## src/rtl/input_command_queue.sv

```systemverilog
// Turns per-frame NES button codes into one-shot game commands with DAS/ARR
// auto-repeat on DOWN/LEFT/RIGHT, buffered in a small valid/ready FIFO.
module input_command_queue #(
  parameter int unsigned FIFO_DEPTH  = 4,
  parameter int unsigned HOLD_WINDOW = 1000000,
  parameter int unsigned DAS_FRAMES  = 10,
  parameter int unsigned ARR_FRAMES  = 3
) (
  input  logic                         clk,
  input  logic                         reset,
  input  logic [3:0]                   button_code,
  output logic                         cmd_valid,
  input  logic                         cmd_ready,
  output logic [2:0]                   cmd_code,
  output logic [$clog2(FIFO_DEPTH):0]  fifo_count,
  output logic                         overflow
);

  localparam int unsigned GW = $clog2(HOLD_WINDOW + 1);
  localparam int unsigned DW = $clog2(DAS_FRAMES + 1);
  localparam int unsigned AW = $clog2(ARR_FRAMES + 1);
  localparam int unsigned PW = $clog2(FIFO_DEPTH);
  localparam int unsigned CW = PW + 1;

  localparam logic [GW-1:0] HOLD_MAX = GW'(HOLD_WINDOW);
  localparam logic [DW-1:0] DAS_LAST = DW'(DAS_FRAMES - 1);
  localparam logic [DW-1:0] DAS_DONE = DW'(DAS_FRAMES);
  localparam logic [AW-1:0] ARR_LAST = AW'(ARR_FRAMES - 1);
  localparam logic [CW-1:0] FULL_CNT = CW'(FIFO_DEPTH);

  logic [3:0]    code_q, prev_q;
  logic [3:0]    last_code_q, last_code_d;
  logic [GW-1:0] gap_q, gap_d;
  logic [DW-1:0] das_q, das_d;
  logic [AW-1:0] arr_q, arr_d;
  logic [2:0]    mem_q [FIFO_DEPTH];
  logic [PW-1:0] rd_q, rd_d, wr_q, wr_d;
  logic [CW-1:0] count_q, count_d;
  logic          ovf_q, ovf_d;

  logic          sample, held, emit, pop, full, push_ok;
  logic [2:0]    emit_code;

  // Sample classification and auto-repeat counters.
  always_comb begin
    last_code_d = last_code_q;
    gap_d       = gap_q;
    das_d       = das_q;
    arr_d       = arr_q;
    emit        = 1'b0;
    emit_code   = 3'(code_q - 4'd1);
    sample      = (code_q >= 4'd1) && (code_q <= 4'd8) && (code_q != prev_q);
    held        = (code_q == last_code_q) && (gap_q < HOLD_MAX);

    if (sample) begin
      gap_d = '0;
    end else if (gap_q < HOLD_MAX) begin
      gap_d = gap_q + GW'(1);
    end

    if (sample) begin
      last_code_d = code_q;
      if (!held) begin
        emit  = 1'b1;
        das_d = '0;
        arr_d = '0;
      end else if (code_q >= 4'd6) begin
        if (das_q < DAS_LAST) begin
          das_d = das_q + DW'(1);
        end else if (das_q == DAS_LAST) begin
          das_d = DAS_DONE;
          emit  = 1'b1;
          arr_d = '0;
        end else if (arr_q == ARR_LAST) begin
          emit  = 1'b1;
          arr_d = '0;
        end else begin
          arr_d = arr_q + AW'(1);
        end
      end
    end
  end

  // A push into a full FIFO is still accepted when the head pops on the same edge.
  always_comb begin
    pop     = (count_q != '0) && cmd_ready;
    full    = (count_q == FULL_CNT);
    push_ok = emit && (!full || pop);
    rd_d    = rd_q;
    wr_d    = wr_q;
    count_d = count_q;
    ovf_d   = ovf_q;
    if (pop) rd_d = rd_q + PW'(1);
    if (push_ok) wr_d = wr_q + PW'(1);
    if (emit && !push_ok) ovf_d = 1'b1;
    if (push_ok && !pop) begin
      count_d = count_q + CW'(1);
    end else if (pop && !push_ok) begin
      count_d = count_q - CW'(1);
    end
  end

  always_ff @(posedge clk) begin
    if (reset) begin
      code_q      <= '0;
      prev_q      <= '0;
      last_code_q <= '0;
      gap_q       <= HOLD_MAX;
      das_q       <= '0;
      arr_q       <= '0;
      rd_q        <= '0;
      wr_q        <= '0;
      count_q     <= '0;
      ovf_q       <= 1'b0;
    end else begin
      code_q      <= button_code;
      prev_q      <= code_q;
      last_code_q <= last_code_d;
      gap_q       <= gap_d;
      das_q       <= das_d;
      arr_q       <= arr_d;
      rd_q        <= rd_d;
      wr_q        <= wr_d;
      count_q     <= count_d;
      ovf_q       <= ovf_d;
    end
  end

  // Storage needs no reset: the head is only exposed while count is non-zero.
  always_ff @(posedge clk) begin
    if (!reset && push_ok) mem_q[wr_q] <= emit_code;
  end

  assign cmd_valid  = (count_q != '0);
  assign cmd_code   = cmd_valid ? mem_q[rd_q] : 3'd0;
  assign fifo_count = count_q;
  assign overflow   = ovf_q;

endmodule

```

## config.mk

```make
export PLATFORM = ihp-sg13g2
export DESIGN_NAME = input_command_queue
export DESIGN_NICKNAME = d
export VERILOG_FILES = /design/src/rtl/input_command_queue.sv
export SDC_FILE = /design/constraint.sdc
export NUM_CORES = 1
export LEC_CHECK = 0
export BUFFER_PORTS_ARGS = -buffer_cell sg13g2_buf_2
export CAP_MARGIN = 20
export CORE_UTILIZATION = 40
export DETAILED_ROUTE_END_ITERATION = 8
export SYNTH_ARGS = -nofsm -noshare
export SYNTH_HDL_FRONTEND = slang
export SYNTH_SLANG_ARGS = --single-unit
```

## constraint.sdc

```tcl
create_clock -name clk -period 1.9 [get_ports clk]
set_input_delay 0.19 -clock clk [delete_from_list [all_inputs] [get_ports clk]]
set_output_delay 0.19 -clock clk [all_outputs]
set_load 0.01 [all_outputs]
```

Word-level counts from Yosys, hierarchy flattened
Memory sizes are Yosys's and may differ from the RTL's. A register that Yosys moved wholly into a read port is not among the register bits. Cells that the tools add are included.

Register bits: 46. Memory bits (writable): 12. Output and inout port bits: 8. Word-level logic and storage cells: 77. Memories: 1.

Add/subtract/negate cells: 8. Order comparisons: 5. Eq/ne operators: 8. Mux-type cells: 24. Reductions and logical operators: 20.

Memories: mem_q (depth 4, width 3, rd ports 1, clocked after memory_dff 1, write ports 1, RTL line 36) `logic [2:0] mem_q [FIFO_DEPTH];`.

Operator list (number): 2-to-1 mux 20 bit (2); adder 20 x 1 -> 20 bit (second input constant) (1); less-than comparator 20 bit (second input constant) (1); 2-to-1 mux 4 bit (4); 2-to-1 mux 2 bit (7); logical AND 1 bit (9); 2-to-1 mux 3 bit (3); 2-to-1 mux 1 bit (8); adder 2 x 1 -> 2 bit (second input constant) (3); AND reduction 3 bit (2); subtractor 3 x 1 -> 3 bit (second input constant) (2); adder 4 x 1 -> 4 bit (second input constant) (1); equality test 4 bit (1); equality test 4 bit (second input constant) (1); greater-or-equal comparator 4 x 1 -> 1 bit (second input constant) (1); greater-or-equal comparator 4 x 3 -> 1 bit (second input constant) (1); less-or-equal comparator 4 bit (second input constant) (1); logical NOT 1 bit (4); less-than comparator 4 bit (second input constant) (1); inequality test 4 bit (1); nonzero test 2 bit (2); adder 3 x 1 -> 3 bit (second input constant) (1); equality test 3 bit (second input constant) (1); inequality test 3 x 1 -> 1 bit (second input constant) (1); other kinds (6) (6).

Depth between registers and ports, before layout
Gate-level depths: netlist of the first run.

Depth in word-level cells: 12. Depth in mapped cells: 8. Depth with buffers taken out: 6.

Least setup slack after synthesis of the first run
No wires, ideal clock.

Kind: flip-flop to flip-flop. From: register code_q[0]. To: memory mem_q[1][0]. Arrival time: 1257 ps. Slack: 525 ps. Cell stages (with the launch flop): 8. Path buffers: 1. Clock period less this slack: 1375 ps. Path through: dfrbpq_1 -> buf_8 -> nor3_2 -> xnor2_1 -> nand2_2 -> a221oi_1 -> nand3_1 -> mux2_1.

Longest elaborated chain between the ends: 8.

RTL lines: start, declared (RTL line 31) `logic [3:0] code_q, prev_q;`; start signal, assigned (RTL line 116) `code_q <= button_code;`; greater-or-equal comparator 4 x 3 -> 1 bit (tied with other cells) (RTL line 67) `end else if (code_q >= 4'd6) begin`; 2-to-1 mux 1 bit (tied with other cells) (RTL line 67); 2-to-1 mux 1 bit or logical AND 1 bit (tied branches) (RTL line 63, 52); 2-to-1 mux 1 bit (RTL line 61) `if (sample) begin`; logical AND 1 bit (RTL line 88) `push_ok = emit && (!full || pop);`; logical AND 1 bit (RTL line 131) `if (!reset && push_ok) mem_q[wr_q] <= emit_code;`; 2-to-1 mux 1 bit (RTL line 131); 2-to-1 mux 1 bit (not written as such) (RTL line 131); end, declared (RTL line 36).

Parallel ways exist; a longest one is shown, timed or not.

Worst setup path after layout of the first run
From: register code_q[1]. To: memory mem_q[1][1].

The elaborated chain is that of the path after synthesis.

==> summary.txt, run 1 <==
Die
  • Well Taps: 0
  • Total core area: approximately 14000 um^2
  • Chip width: 155.2 um
  • Die height: between 150 and 200 um
  • Row Count: 31
  • Ports: 15
  • Initial Util: around two fifths
  • Die area: 24090 um^2

Clocking
  • H-tree level count: 4
  • Clk sinks: 60
  • Post_cts resized: 0
  • Clock Latency Late Sink: ~330 ps
  • Worst-path clk slew: 30 ps
  • Post-CTS Setup Repair Bufs: 0
  • Max Root-Sink Buffers: 2
  • Clock Tree Root: buf_4
  • Num CTS Buffers: 17
  • TritonCTS clock tree: done

STA
  • Slew HR: approximately 87%
  • Setup TNS: 0 ps
  • Max-fanout violation count: 1
  • Crit share post-route: 86.95%
  • Fmax achieved: slightly above 600 MHz
  • Fin. Hold Viols: 0
  • RSZ-0062 raised after global routing: false
  • Worst-margin pin slew: 315.1 ps
  • Clock skew: 6.947 ps
  • Final-report max-slew violation count: 0
  • Setup violations, final: 0
  • Min Tclk post-route: approximately 1700 ps

Worst setup path
  • Startpoint Class: flip-flop
  • Max incr delay on CP: between 300 and 400 ps
  • FF-to-FF path depth: 6
  • Worst Path Max Fanout: 8
  • Crit end category: flip-flop
  • CP max stage cell: a221oi_1
  • R2r endpoint: mem_q[1][1]$_DFFE_PP_
  • CP Cell Sequence: a21oi_1 > nor2_1 > a21oi_2 > a221oi_1 > nand3_1 > mux2_1
  • Worst EP required: ~2100 ps
  • FF-to-FF Start: code_q[1]$_SDFF_PP0_
  • Arr. time, crit path: around 1900 ps
  • Setup slack, reg-to-reg: ~250 ps
  • Crit Path Category: flip-flop to flip-flop

Synth
  • Yosys warns: 1
  • Top cell type by total area after synthesis: dfrbpq_1
  • Most common cell in the synthesized netlist: dfrbpq_1
  • Syn_area_per_cell: around 18 um^2
  • Post-synthesis cell count: ~330
  • Top cells by area, synth: dfrbpq_1 51%, mux2_1 5.3%, nor2_1 4.1%
  • Post-synth top cells: 60 x dfrbpq_1, 33 x nor2_1, 21 x nand4_1, 17 x mux2_1, 17 x nand2_1
  • Most used flip-flop cell after synthesis: dfrbpq_1
  • Yosys cell types: 30
  • Synthesized area: slightly below 6000 um^2
  • Synth Register Bits: 60
  • Seq/Total Area, Yosys: around 50%
  • Top cell type's share of synthesized area: between 50% and 60%

GRT
  • Initial antenna violation count: 0
  • Pin count of the biggest net entering global routing: 17
  • First-pass GRT wire length: around 15000 um
  • Congestion Overflow GR: 0
  • Vias in the first global route: between 2000 and 3000
  • Gr usage total: ~5.4%

Placed design
  • Buffers on Ports: 14
  • Dpl hpwl: 6526 um
  • Placed cells: 404
  • RD Place Congestion: around 0.46

Layout
  • Antenna cells: 0
  • Finished Layout Cells: 429
  • Area Overhead vs Synth: 17.96%
  • Share of cells above drive strength 1: about 8.2%
  • Fin nets: roughly 430

Min path
  • Worst Hold Launch: reset
  • Hold path endpoint: overflow$_SDFFE_PP0P_
  • Hold Path Depth: 2
  • Hold Crit Class: input pin to flip-flop

Drt
  • Via count: ~2400
  • DR top layer: Metal4
  • Wire per inst: between 20 and 25 um
  • Detail Route Metal4 WL: 187 um
  • Residual DRC: 0
  • Final wirelength: between 8000 and 9000 um
  • Post-DR vias/cell: about 5.6
  • Metal3 routed WL: 3855 um
  • Metal2 WL: between 4000 and 5000 um
  • DRT antenna net count: 0
  • Starting DRC count in detailed routing: 87
  • First-pass iteration count of the detailed router: 4

Run status
  • Status: finished with violations
  • Failing checks: max-fanout violations

Power
  • Pwr/cell area: approximately 520 nW/um^2
  • Leakage power total: approximately 0.48 uW
  • Max VDD drop: about 16 mV

Job
  • # Max-Cap Violations: 0
worst max-delay path by stage:
stage / from / to
after floorplan: code_q[0]$_SDFF_PP0_ / mem_q[1][0]$_DFFE_PP_
after global placement: code_q[1]$_SDFF_PP0_ / mem_q[1][0]$_DFFE_PP_
after detailed placement: code_q[1]$_SDFF_PP0_ / mem_q[1][1]$_DFFE_PP_
after CTS: code_q[1]$_SDFF_PP0_ / mem_q[1][0]$_DFFE_PP_
after global routing: gap_q[10]$_SDFFE_PP0N_ / gap_q[5]$_SDFFE_PP0N_
final: code_q[1]$_SDFF_PP0_ / mem_q[1][1]$_DFFE_PP_
registers in the layout, indices dropped and copies added (netlist names), 3 cells and up, named ones only:
signal	count
fifo_count	3
code_q	4
prev_q	4
mem_q	12
gap_q	20
das_q	4
last_code_q	4
routing by layer:
layer	vias to the layer above	track usage, %
Metal5	-	0
Metal4	0	0
Metal3	43	8.445
Metal2	1041	13.55
Metal1	1338	-
critical path, delay by kind of cell (launching register included):
family          cells  cell delay [ps]
mux                 1              190
flops               1              290
compound gates      3              650
simple gates        2              400
power breakdown:
| part | internal [uW] | switching, uW | total [uW] |
|---|---|---|---|
| clock | 639 | 351 | 990 |
| combinational | 270 | 262 | 533 |
| sequential | 1950 | 93.7 | 2040 |
cells by family (layout without fill, tap and decap cells):
group,after synthesis,in the layout,synth area share [%]
buffers and inverters,30,74,3.893
XOR/XNOR,31,31,7.787
flip-flops,60,60,50.86
AND/OR/NAND/NOR,146,146,23.39
multiplexers,20,20,7.316
other,1,60,0.1256
AO/OA/AOI/OAI,38,38,6.624
area by class of cell:
type                    count  area (um^2)
inverters                  14        76.20
multi-input cells         235         2607
clock inverters             4        21.77
tie cells                  60        435.5
fillers                   828         7189
flip-flops and latches     60         2939
repair buffers             39        344.7
clock buffers              17        391.9
through the flow:
stage / setup WS [ps] / hold WS [ps] / cell area, um^2 / utilization [%] / power (uW)
global route: 52.33 / 26.74 / 6817 / 48.67 / 3735
global placement: 253.6 / 272.6 / 6338 / 45.25 / 2569
floorplan: 525.2 / 280.1 / 6207 / - / 2419
detailed placement: 295.4 / 284.1 / 6338 / 45.25 / 2588
CTS: 281.8 / 0.2221 / 6800 / 48.56 / 3602
finish: 247.9 / 46.76 / 6817 / 48.67 / 3564
layout by cell type, fill, tap and decap left out, types with 17 or more instances in the layout:
cell type and instances:
mux2_1 17, tiehi 60, nand2_1 17, nor2_1 33, inv_1 18, nand4_1 21, dfrbpq_1 60, buf_1 21
timing repair:
action,4_1_cts,5_1_grt
hold endpoints to repair,3,1
endpoints found under the setup margin,0,0
hold buffers,3,1
Note: power is estimated with default switching activity, not from simulation.
==> inputs of run 2 (changes only) <==
Settings changed: SKIP_CTS_REPAIR_TIMING set to 1.
Clock period 1.9 ns to 1.55 ns, I/O delays scaled along.
==> run 2 against run 1 <==
The run still ends with max-fanout violations unresolved. Global-route usage decreased by 0.070 points. Critical path depth unchanged. Clock power up 24%. Register-to-register slack got worse by 140 ps. Via count grew 1.2%. Worst setup slack worse by 140 ps. Fmax is 14% higher. Sequential power grew 23%. Clock skew is 2.1 ps higher. Non-clock buffer count grew 8. Cell count rose by 1.9%. Largest power group unchanged.
==> summary.txt, run 2 (synthesis gave the netlist of run 1 again) <==
Layout
  • Fin nets: between 400 and 500
  • Design area: a little under 7000 um^2
  • Area Overhead vs Synth: 19.47%
  • Share of cells above drive strength 1: under 10%
  • Finished Layout Cells: around 440
  • Largest Register: gap_q
  • Most frequent cells in the layout: 60 x dfrbpq_1, 60 x tiehi, 33 x nor2_1
  • Largest regs: gap_q: 20 flops, mem_q: 12 flops
  • Filler Cells Inserted: 821
  • Max reg flops: 20
  • Antenna cells: 0

Power
  • Max VDD drop: around 13 mV
  • Pwr/cell area: between 600 and 700 nW/um^2
  • Leakage power total: about 0.47 uW

Placed design
  • Buffers on Ports: 14
  • RD Place Congestion: about 0.46
  • Placed cells: between 400 and 500
  • Placement-stage cell area: 6374 um^2
  • Dpl hpwl: about 6300 um

STA
  • Slew HR: ~89%
  • Final-report max-slew violation count: 0
  • Setup violations, final: 0
  • Worst-margin pin slew: 275.1 ps
  • Crit share post-route: between 90% and 100%
  • Setup TNS: 0 ps
  • RSZ-0062 raised after global routing: false
  • Clock skew: 9.042 ps
  • Min Tclk post-route: around 1400 ps
  • Fin. Hold Viols: 0
  • Max-fanout violation count: 1
  • Fmax achieved: 692.5 MHz

Worst setup path
  • Worst EP required: around 1800 ps
  • Crit path max-delay family: simple AND/OR/NAND/NOR gates
  • Worst Path Max Fanout: 7
  • CP max stage cell: dfrbpq_1
  • CP bufs+invs: 0
  • Crit Path Category: flip-flop to flip-flop
  • Startpoint Class: flip-flop
  • Crit end category: flip-flop
  • Max incr delay on CP: between 200 and 300 ps
  • Arr. time, crit path: about 1700 ps
  • CP Cell Sequence: nor3_2 > xnor2_1 > nand2_2 > a21oi_2 > and4_1 > mux2_1

Clocking
  • Clk sinks: 60
  • Clock Latency Late Sink: 330 ps
  • Num CTS Buffers: 17
  • Max Root-Sink Buffers: 2
  • Worst-path clk slew: about 30 ps
  • Clock Tree Root: buf_4
  • TritonCTS clock tree: done
  • H-tree level count: 4

GRT
  • Vias in the first global route: approximately 2500
  • Pin count of the biggest net entering global routing: 17
  • First-pass GRT wire length: roughly 15000 um
  • Gr usage total: around 5.3%
  • Initial antenna violation count: 0
  • Congestion Overflow GR: 0

Drt
  • First-pass iteration count of the detailed router: 4
  • Residual DRC: 0
  • Starting DRC count in detailed routing: 87
  • Via count: between 2000 and 2500
  • Wire per inst: ~20 um
  • DRT antenna net count: 0
  • Final wirelength: about 8600 um
  • Post-DR vias/cell: about 5.6

Die
  • Ports: 15
  • Initial Util: about two fifths
  • Chip width: between 150 and 200 um
  • Die area: approximately 24000 um^2
  • Row Count: 31
  • Well Taps: 0
  • Die height: 155.2 um
  • Total core area: approximately 14000 um^2

Job
  • # Max-Cap Violations: 0

Run status
  • Status: finished with violations
  • Failing checks: max-fanout violations

Min path
  • Hold Crit Class: input pin to flip-flop
run 2: cell types whose count changed in the layout (fill, tap and decap cells not counted), sizes merged:
cell,previous run,this run
buf,52,59
dlygate4sd3,4,5
run 2: area by class of cell:
class | instances | area (um^2) | share of cell area [%]
Clock inverter | 4 | 21.77 | 0.3154
Clock buffer | 17 | 391.9 | 5.677
Sequential cell | 60 | 2939 | 42.58
Timing Repair Buffer | 47 | 430.0 | 6.229
Tie cell | 60 | 435.5 | 6.307
Multi-Input combinational cell | 235 | 2609 | 37.79
Inverter | 14 | 76.20 | 1.104
run 2: per-layer routing:
metal	wire, um	track usage, %	vias to the layer above
Metal2	4681	13.44	1064
Metal5	5	0	-
Metal3	3806	8.285	40
Metal4	123	0	2
Metal1	-	-	1346
run 2: final timing paths:
path	start	slack [ps]	to	cells after the start
worst max-delay path	code_q[0]$_SDFF_PP0_	110	mem_q[0][2]$_DFFE_PP_	6
worst min-delay path	cmd_ready	140	fifo_count[2]$_SDFFE_PP0P_	4
worst max register to register	code_q[0]$_SDFF_PP0_	110	mem_q[0][2]$_DFFE_PP_	6
worst min register to register	overflow$_SDFFE_PP0P_	290	overflow$_SDFFE_PP0P_	2
run 2: worst register-to-register path, stage delays in order (launching register included):
cell	delay, ps
dfrbpq_1	260
nor3_2	170
xnor2_1	150
nand2_2	150
a21oi_2	160
and4_1	250
mux2_1	180
run 2: through the flow:
stage / power (uW) / hold slack [ps] / util (%) / setup WS, ps
6_report: 4401 / 136.1 / 49.29 / 106.1
5_1_grt: 4604 / 132.5 / 49.29 / 1.093
4_1_cts: 4426 / -42.39 / 48.46 / 42.19
3_5_place_dp: 3175 / 281.5 / 45.51 / 44.80
3_3_place_gp: 3159 / 272.2 / 45.51 / 117.1
2_1_floorplan: 2966 / 245.1 / - / 175.2
run 2: report_power, final:
group	internal, uW	switching [uW]
logic	339	326
registers	2390	117
clock network	784	447
total	3510	890
==> inputs of run 3 (changes only) <==
Clock period 1.55 ns to 1.7 ns, I/O delays scaled along.
==> run 3 against run 2 <==
The flow still finishes with violations (max-fanout violations). Global-route usage up 0.11 points. First-iteration DRC count fell by 10%. Final area shrank 0.55%. Critical endpoint is now arr_q[1]$_SDFFE_PP0P_. Largest power group unchanged.
==> summary.txt, run 3 (synthesis gave the netlist of run 1 again) <==
Layout
  • Max reg flops: 20
  • Largest Register: gap_q
  • Multi-input gate area: between 2000 and 3000 um^2
  • Filler Cells Inserted: slightly above 800
  • FF+latch area: ~2900 um^2
  • Largest regs: gap_q: 20 flops, mem_q: 12 flops
  • Share of cells above drive strength 1: 8.525%
  • Fin nets: between 400 and 500
  • Antenna cells: 0
  • Most frequent cells in the layout: 60 x dfrbpq_1, 60 x tiehi, 33 x nor2_1
  • Area Overhead vs Synth: 18.81%

STA
  • Worst setup margin: 166.6 ps
  • Worst-margin pin slew: roughly 260 ps
  • Crit share post-route: approximately 90%
  • Setup violations, final: 0
  • Fin. Hold Viols: 0
  • Fmax achieved: about 650 MHz
  • Setup TNS: 0 ps
  • Min Tclk post-route: 1533 ps
  • Final-report max-slew violation count: 0
  • Max-fanout violation count: 1
  • Slew HR: around nine tenths
  • Clock skew: 3.176 ps
  • RSZ-0062 raised after global routing: false

Job
  • # Max-Cap Violations: 0

Worst setup path
  • Worst setup endpoint: arr_q[1]$_SDFFE_PP0P_
  • Max incr delay on CP: 210 ps
  • Worst Path Max Fanout: 8
  • Worst EP required: around 1900 ps
  • CP max stage cell: dfrbpq_1
  • FF-to-FF Start: gap_q[10]$_SDFFE_PP0N_
  • Top cell by count, worst path: o21ai_1
  • Setup slack, reg-to-reg: roughly 170 ps
  • CP bufs+invs: 1
  • FF-to-FF path depth: 7
  • WP depth: 7
  • Crit end category: flip-flop
  • Crit path from: gap_q[10]$_SDFFE_PP0N_
  • Crit path max-delay family: simple AND/OR/NAND/NOR gates
  • CP Cell Sequence: nor4_1 > nand2b_1 > o21ai_1 > buf_1 > nand2_1 > o21ai_1 > mux2_1
  • Crit Path Category: flip-flop to flip-flop
  • Arr. time, crit path: between 1500 and 2000 ps
  • R2r endpoint: arr_q[1]$_SDFFE_PP0P_
  • Startpoint Class: flip-flop

Drt
  • Wire per inst: 20.22 um
  • First-pass iteration count of the detailed router: 4
  • Starting DRC count in detailed routing: 78
  • Final wirelength: 8775 um
  • Post-DR vias/cell: about 5.6
  • DRT antenna net count: 0
  • Via count: roughly 2400
  • Residual DRC: 0

GRT
  • First-pass GRT wire length: between 10000 and 15000 um
  • Grt Metal3 use: under 10%
  • Gr busiest metal: Metal2
  • Gr usage total: ~5.4%
  • Metal2 Usage GRT: around an eighth
  • Pin count of the biggest net entering global routing: 17
  • Vias in the first global route: between 2000 and 3000
  • Initial antenna violation count: 0
  • Congestion Overflow GR: 0
  • Grt Metal4 use: 0%

Placed design
  • RD Place Congestion: around 0.46
  • DP Worst Slack: between 200 and 250 ps
  • Dpl hpwl: ~6500 um
  • Buffers on Ports: 14

Power
  • Pwr/cell area: about 580 nW/um^2
  • Internal: around 3200 uW
  • Max VDD drop: 9.325 mV
  • Clock power frac: between 20% and 30%
  • Sw Ratio: about 20%
  • Combinational group share of total power: 15.0%
  • Leakage power total: 0.4775 uW
  • Switching pwr: approximately 800 uW
  • Sequential share of power: between 50% and 60%

Clocking
  • Num CTS Buffers: 17
  • Clk sinks: 60
  • Worst-path clk slew: 30 ps
  • H-tree level count: 4
  • Clock Latency Late Sink: around 330 ps
  • TritonCTS clock tree: done
  • Clock Tree Root: buf_4
  • Max Root-Sink Buffers: 2

Die
  • Total core area: roughly 14000 um^2
  • Well Taps: 0
  • Row Count: 31
  • Die area: about 24000 um^2
  • Initial Util: 41.26%
  • Chip width: about 160 um
  • Die height: 155.2 um
  • Ports: 15

Min path
  • Hold Crit Class: input pin to flip-flop

Run status
  • Status: finished with violations
  • Failing checks: max-fanout violations
## run 3: cell count changes in the layout (fill, tap and decap cells not counted)
| cell | before | now |
|---|---|---|
| and4_1 | 6 | 7 |
| and4_2 | 1 | 0 |
| buf_1 | 24 | 23 |
| buf_4 | 3 | 1 |
## run 3: layout make-up
cell class / count / share of cell area, %
Sequential cell: 60 / 42.81
Timing Repair Buffer: 44 / 5.735
Clock buffer: 17 / 5.708
Inverter: 14 / 1.110
Tie cell: 60 / 6.342
Multi-Input combinational cell: 235 / 37.98
Clock inverter: 4 / 0.3171
## run 3: layer usage
metal	vias up	wire length (um)
Metal3	18	3971
Metal2	1054	4744
Metal1	1338	-
Metal5	-	0
Metal4	0	58
## run 3: power by group through the flow
stage | Clock (uW) | Sequential, uW | Combinational [uW]
after floorplan | 0 | 2260 | 440
after global placement | 0 | 2300 | 585
after detailed placement | 0 | 2300 | 594
after CTS | 1140 | 2290 | 600
after global routing | 1220 | 2300 | 671
final | 1120 | 2280 | 599
## run 3: worst min-delay path, delay by kind of cell
family,cells,cell delay [ps]
buf+inv,1,90
simple gates,2,160
## run 3: stage by stage
stage,power [uW],std cells,instance area (um^2),util (%),hold WS [ps]
2_1_floorplan,2704,385,6207,-,260.1
3_3_place_gp,2882,408,6370,45.49,272.8
3_5_place_dp,2897,408,6370,45.49,274.0
4_1_cts,4031,429,6784,48.44,-26.34
5_1_grt,4193,434,6866,49.02,139.2
6_report,4002,434,6866,49.02,141.3
## run 3: how the worst min path moves through the flow
stage | start | to | slack [ps] | cells after the start
global placement | overflow$_SDFFE_PP0P_ | overflow$_SDFFE_PP0P_ | 270 | 2
global route | cmd_ready | fifo_count[0]$_SDFFE_PP0P_ | 140 | 3
detailed placement | overflow$_SDFFE_PP0P_ | overflow$_SDFFE_PP0P_ | 270 | 2
finish | cmd_ready | fifo_count[0]$_SDFFE_PP0P_ | 140 | 3
CTS | button_code[0] | code_q[0]$_SDFF_PP0_ | -30 | 2
floorplan | button_code[0] | code_q[0]$_SDFF_PP0_ | 260 | 1
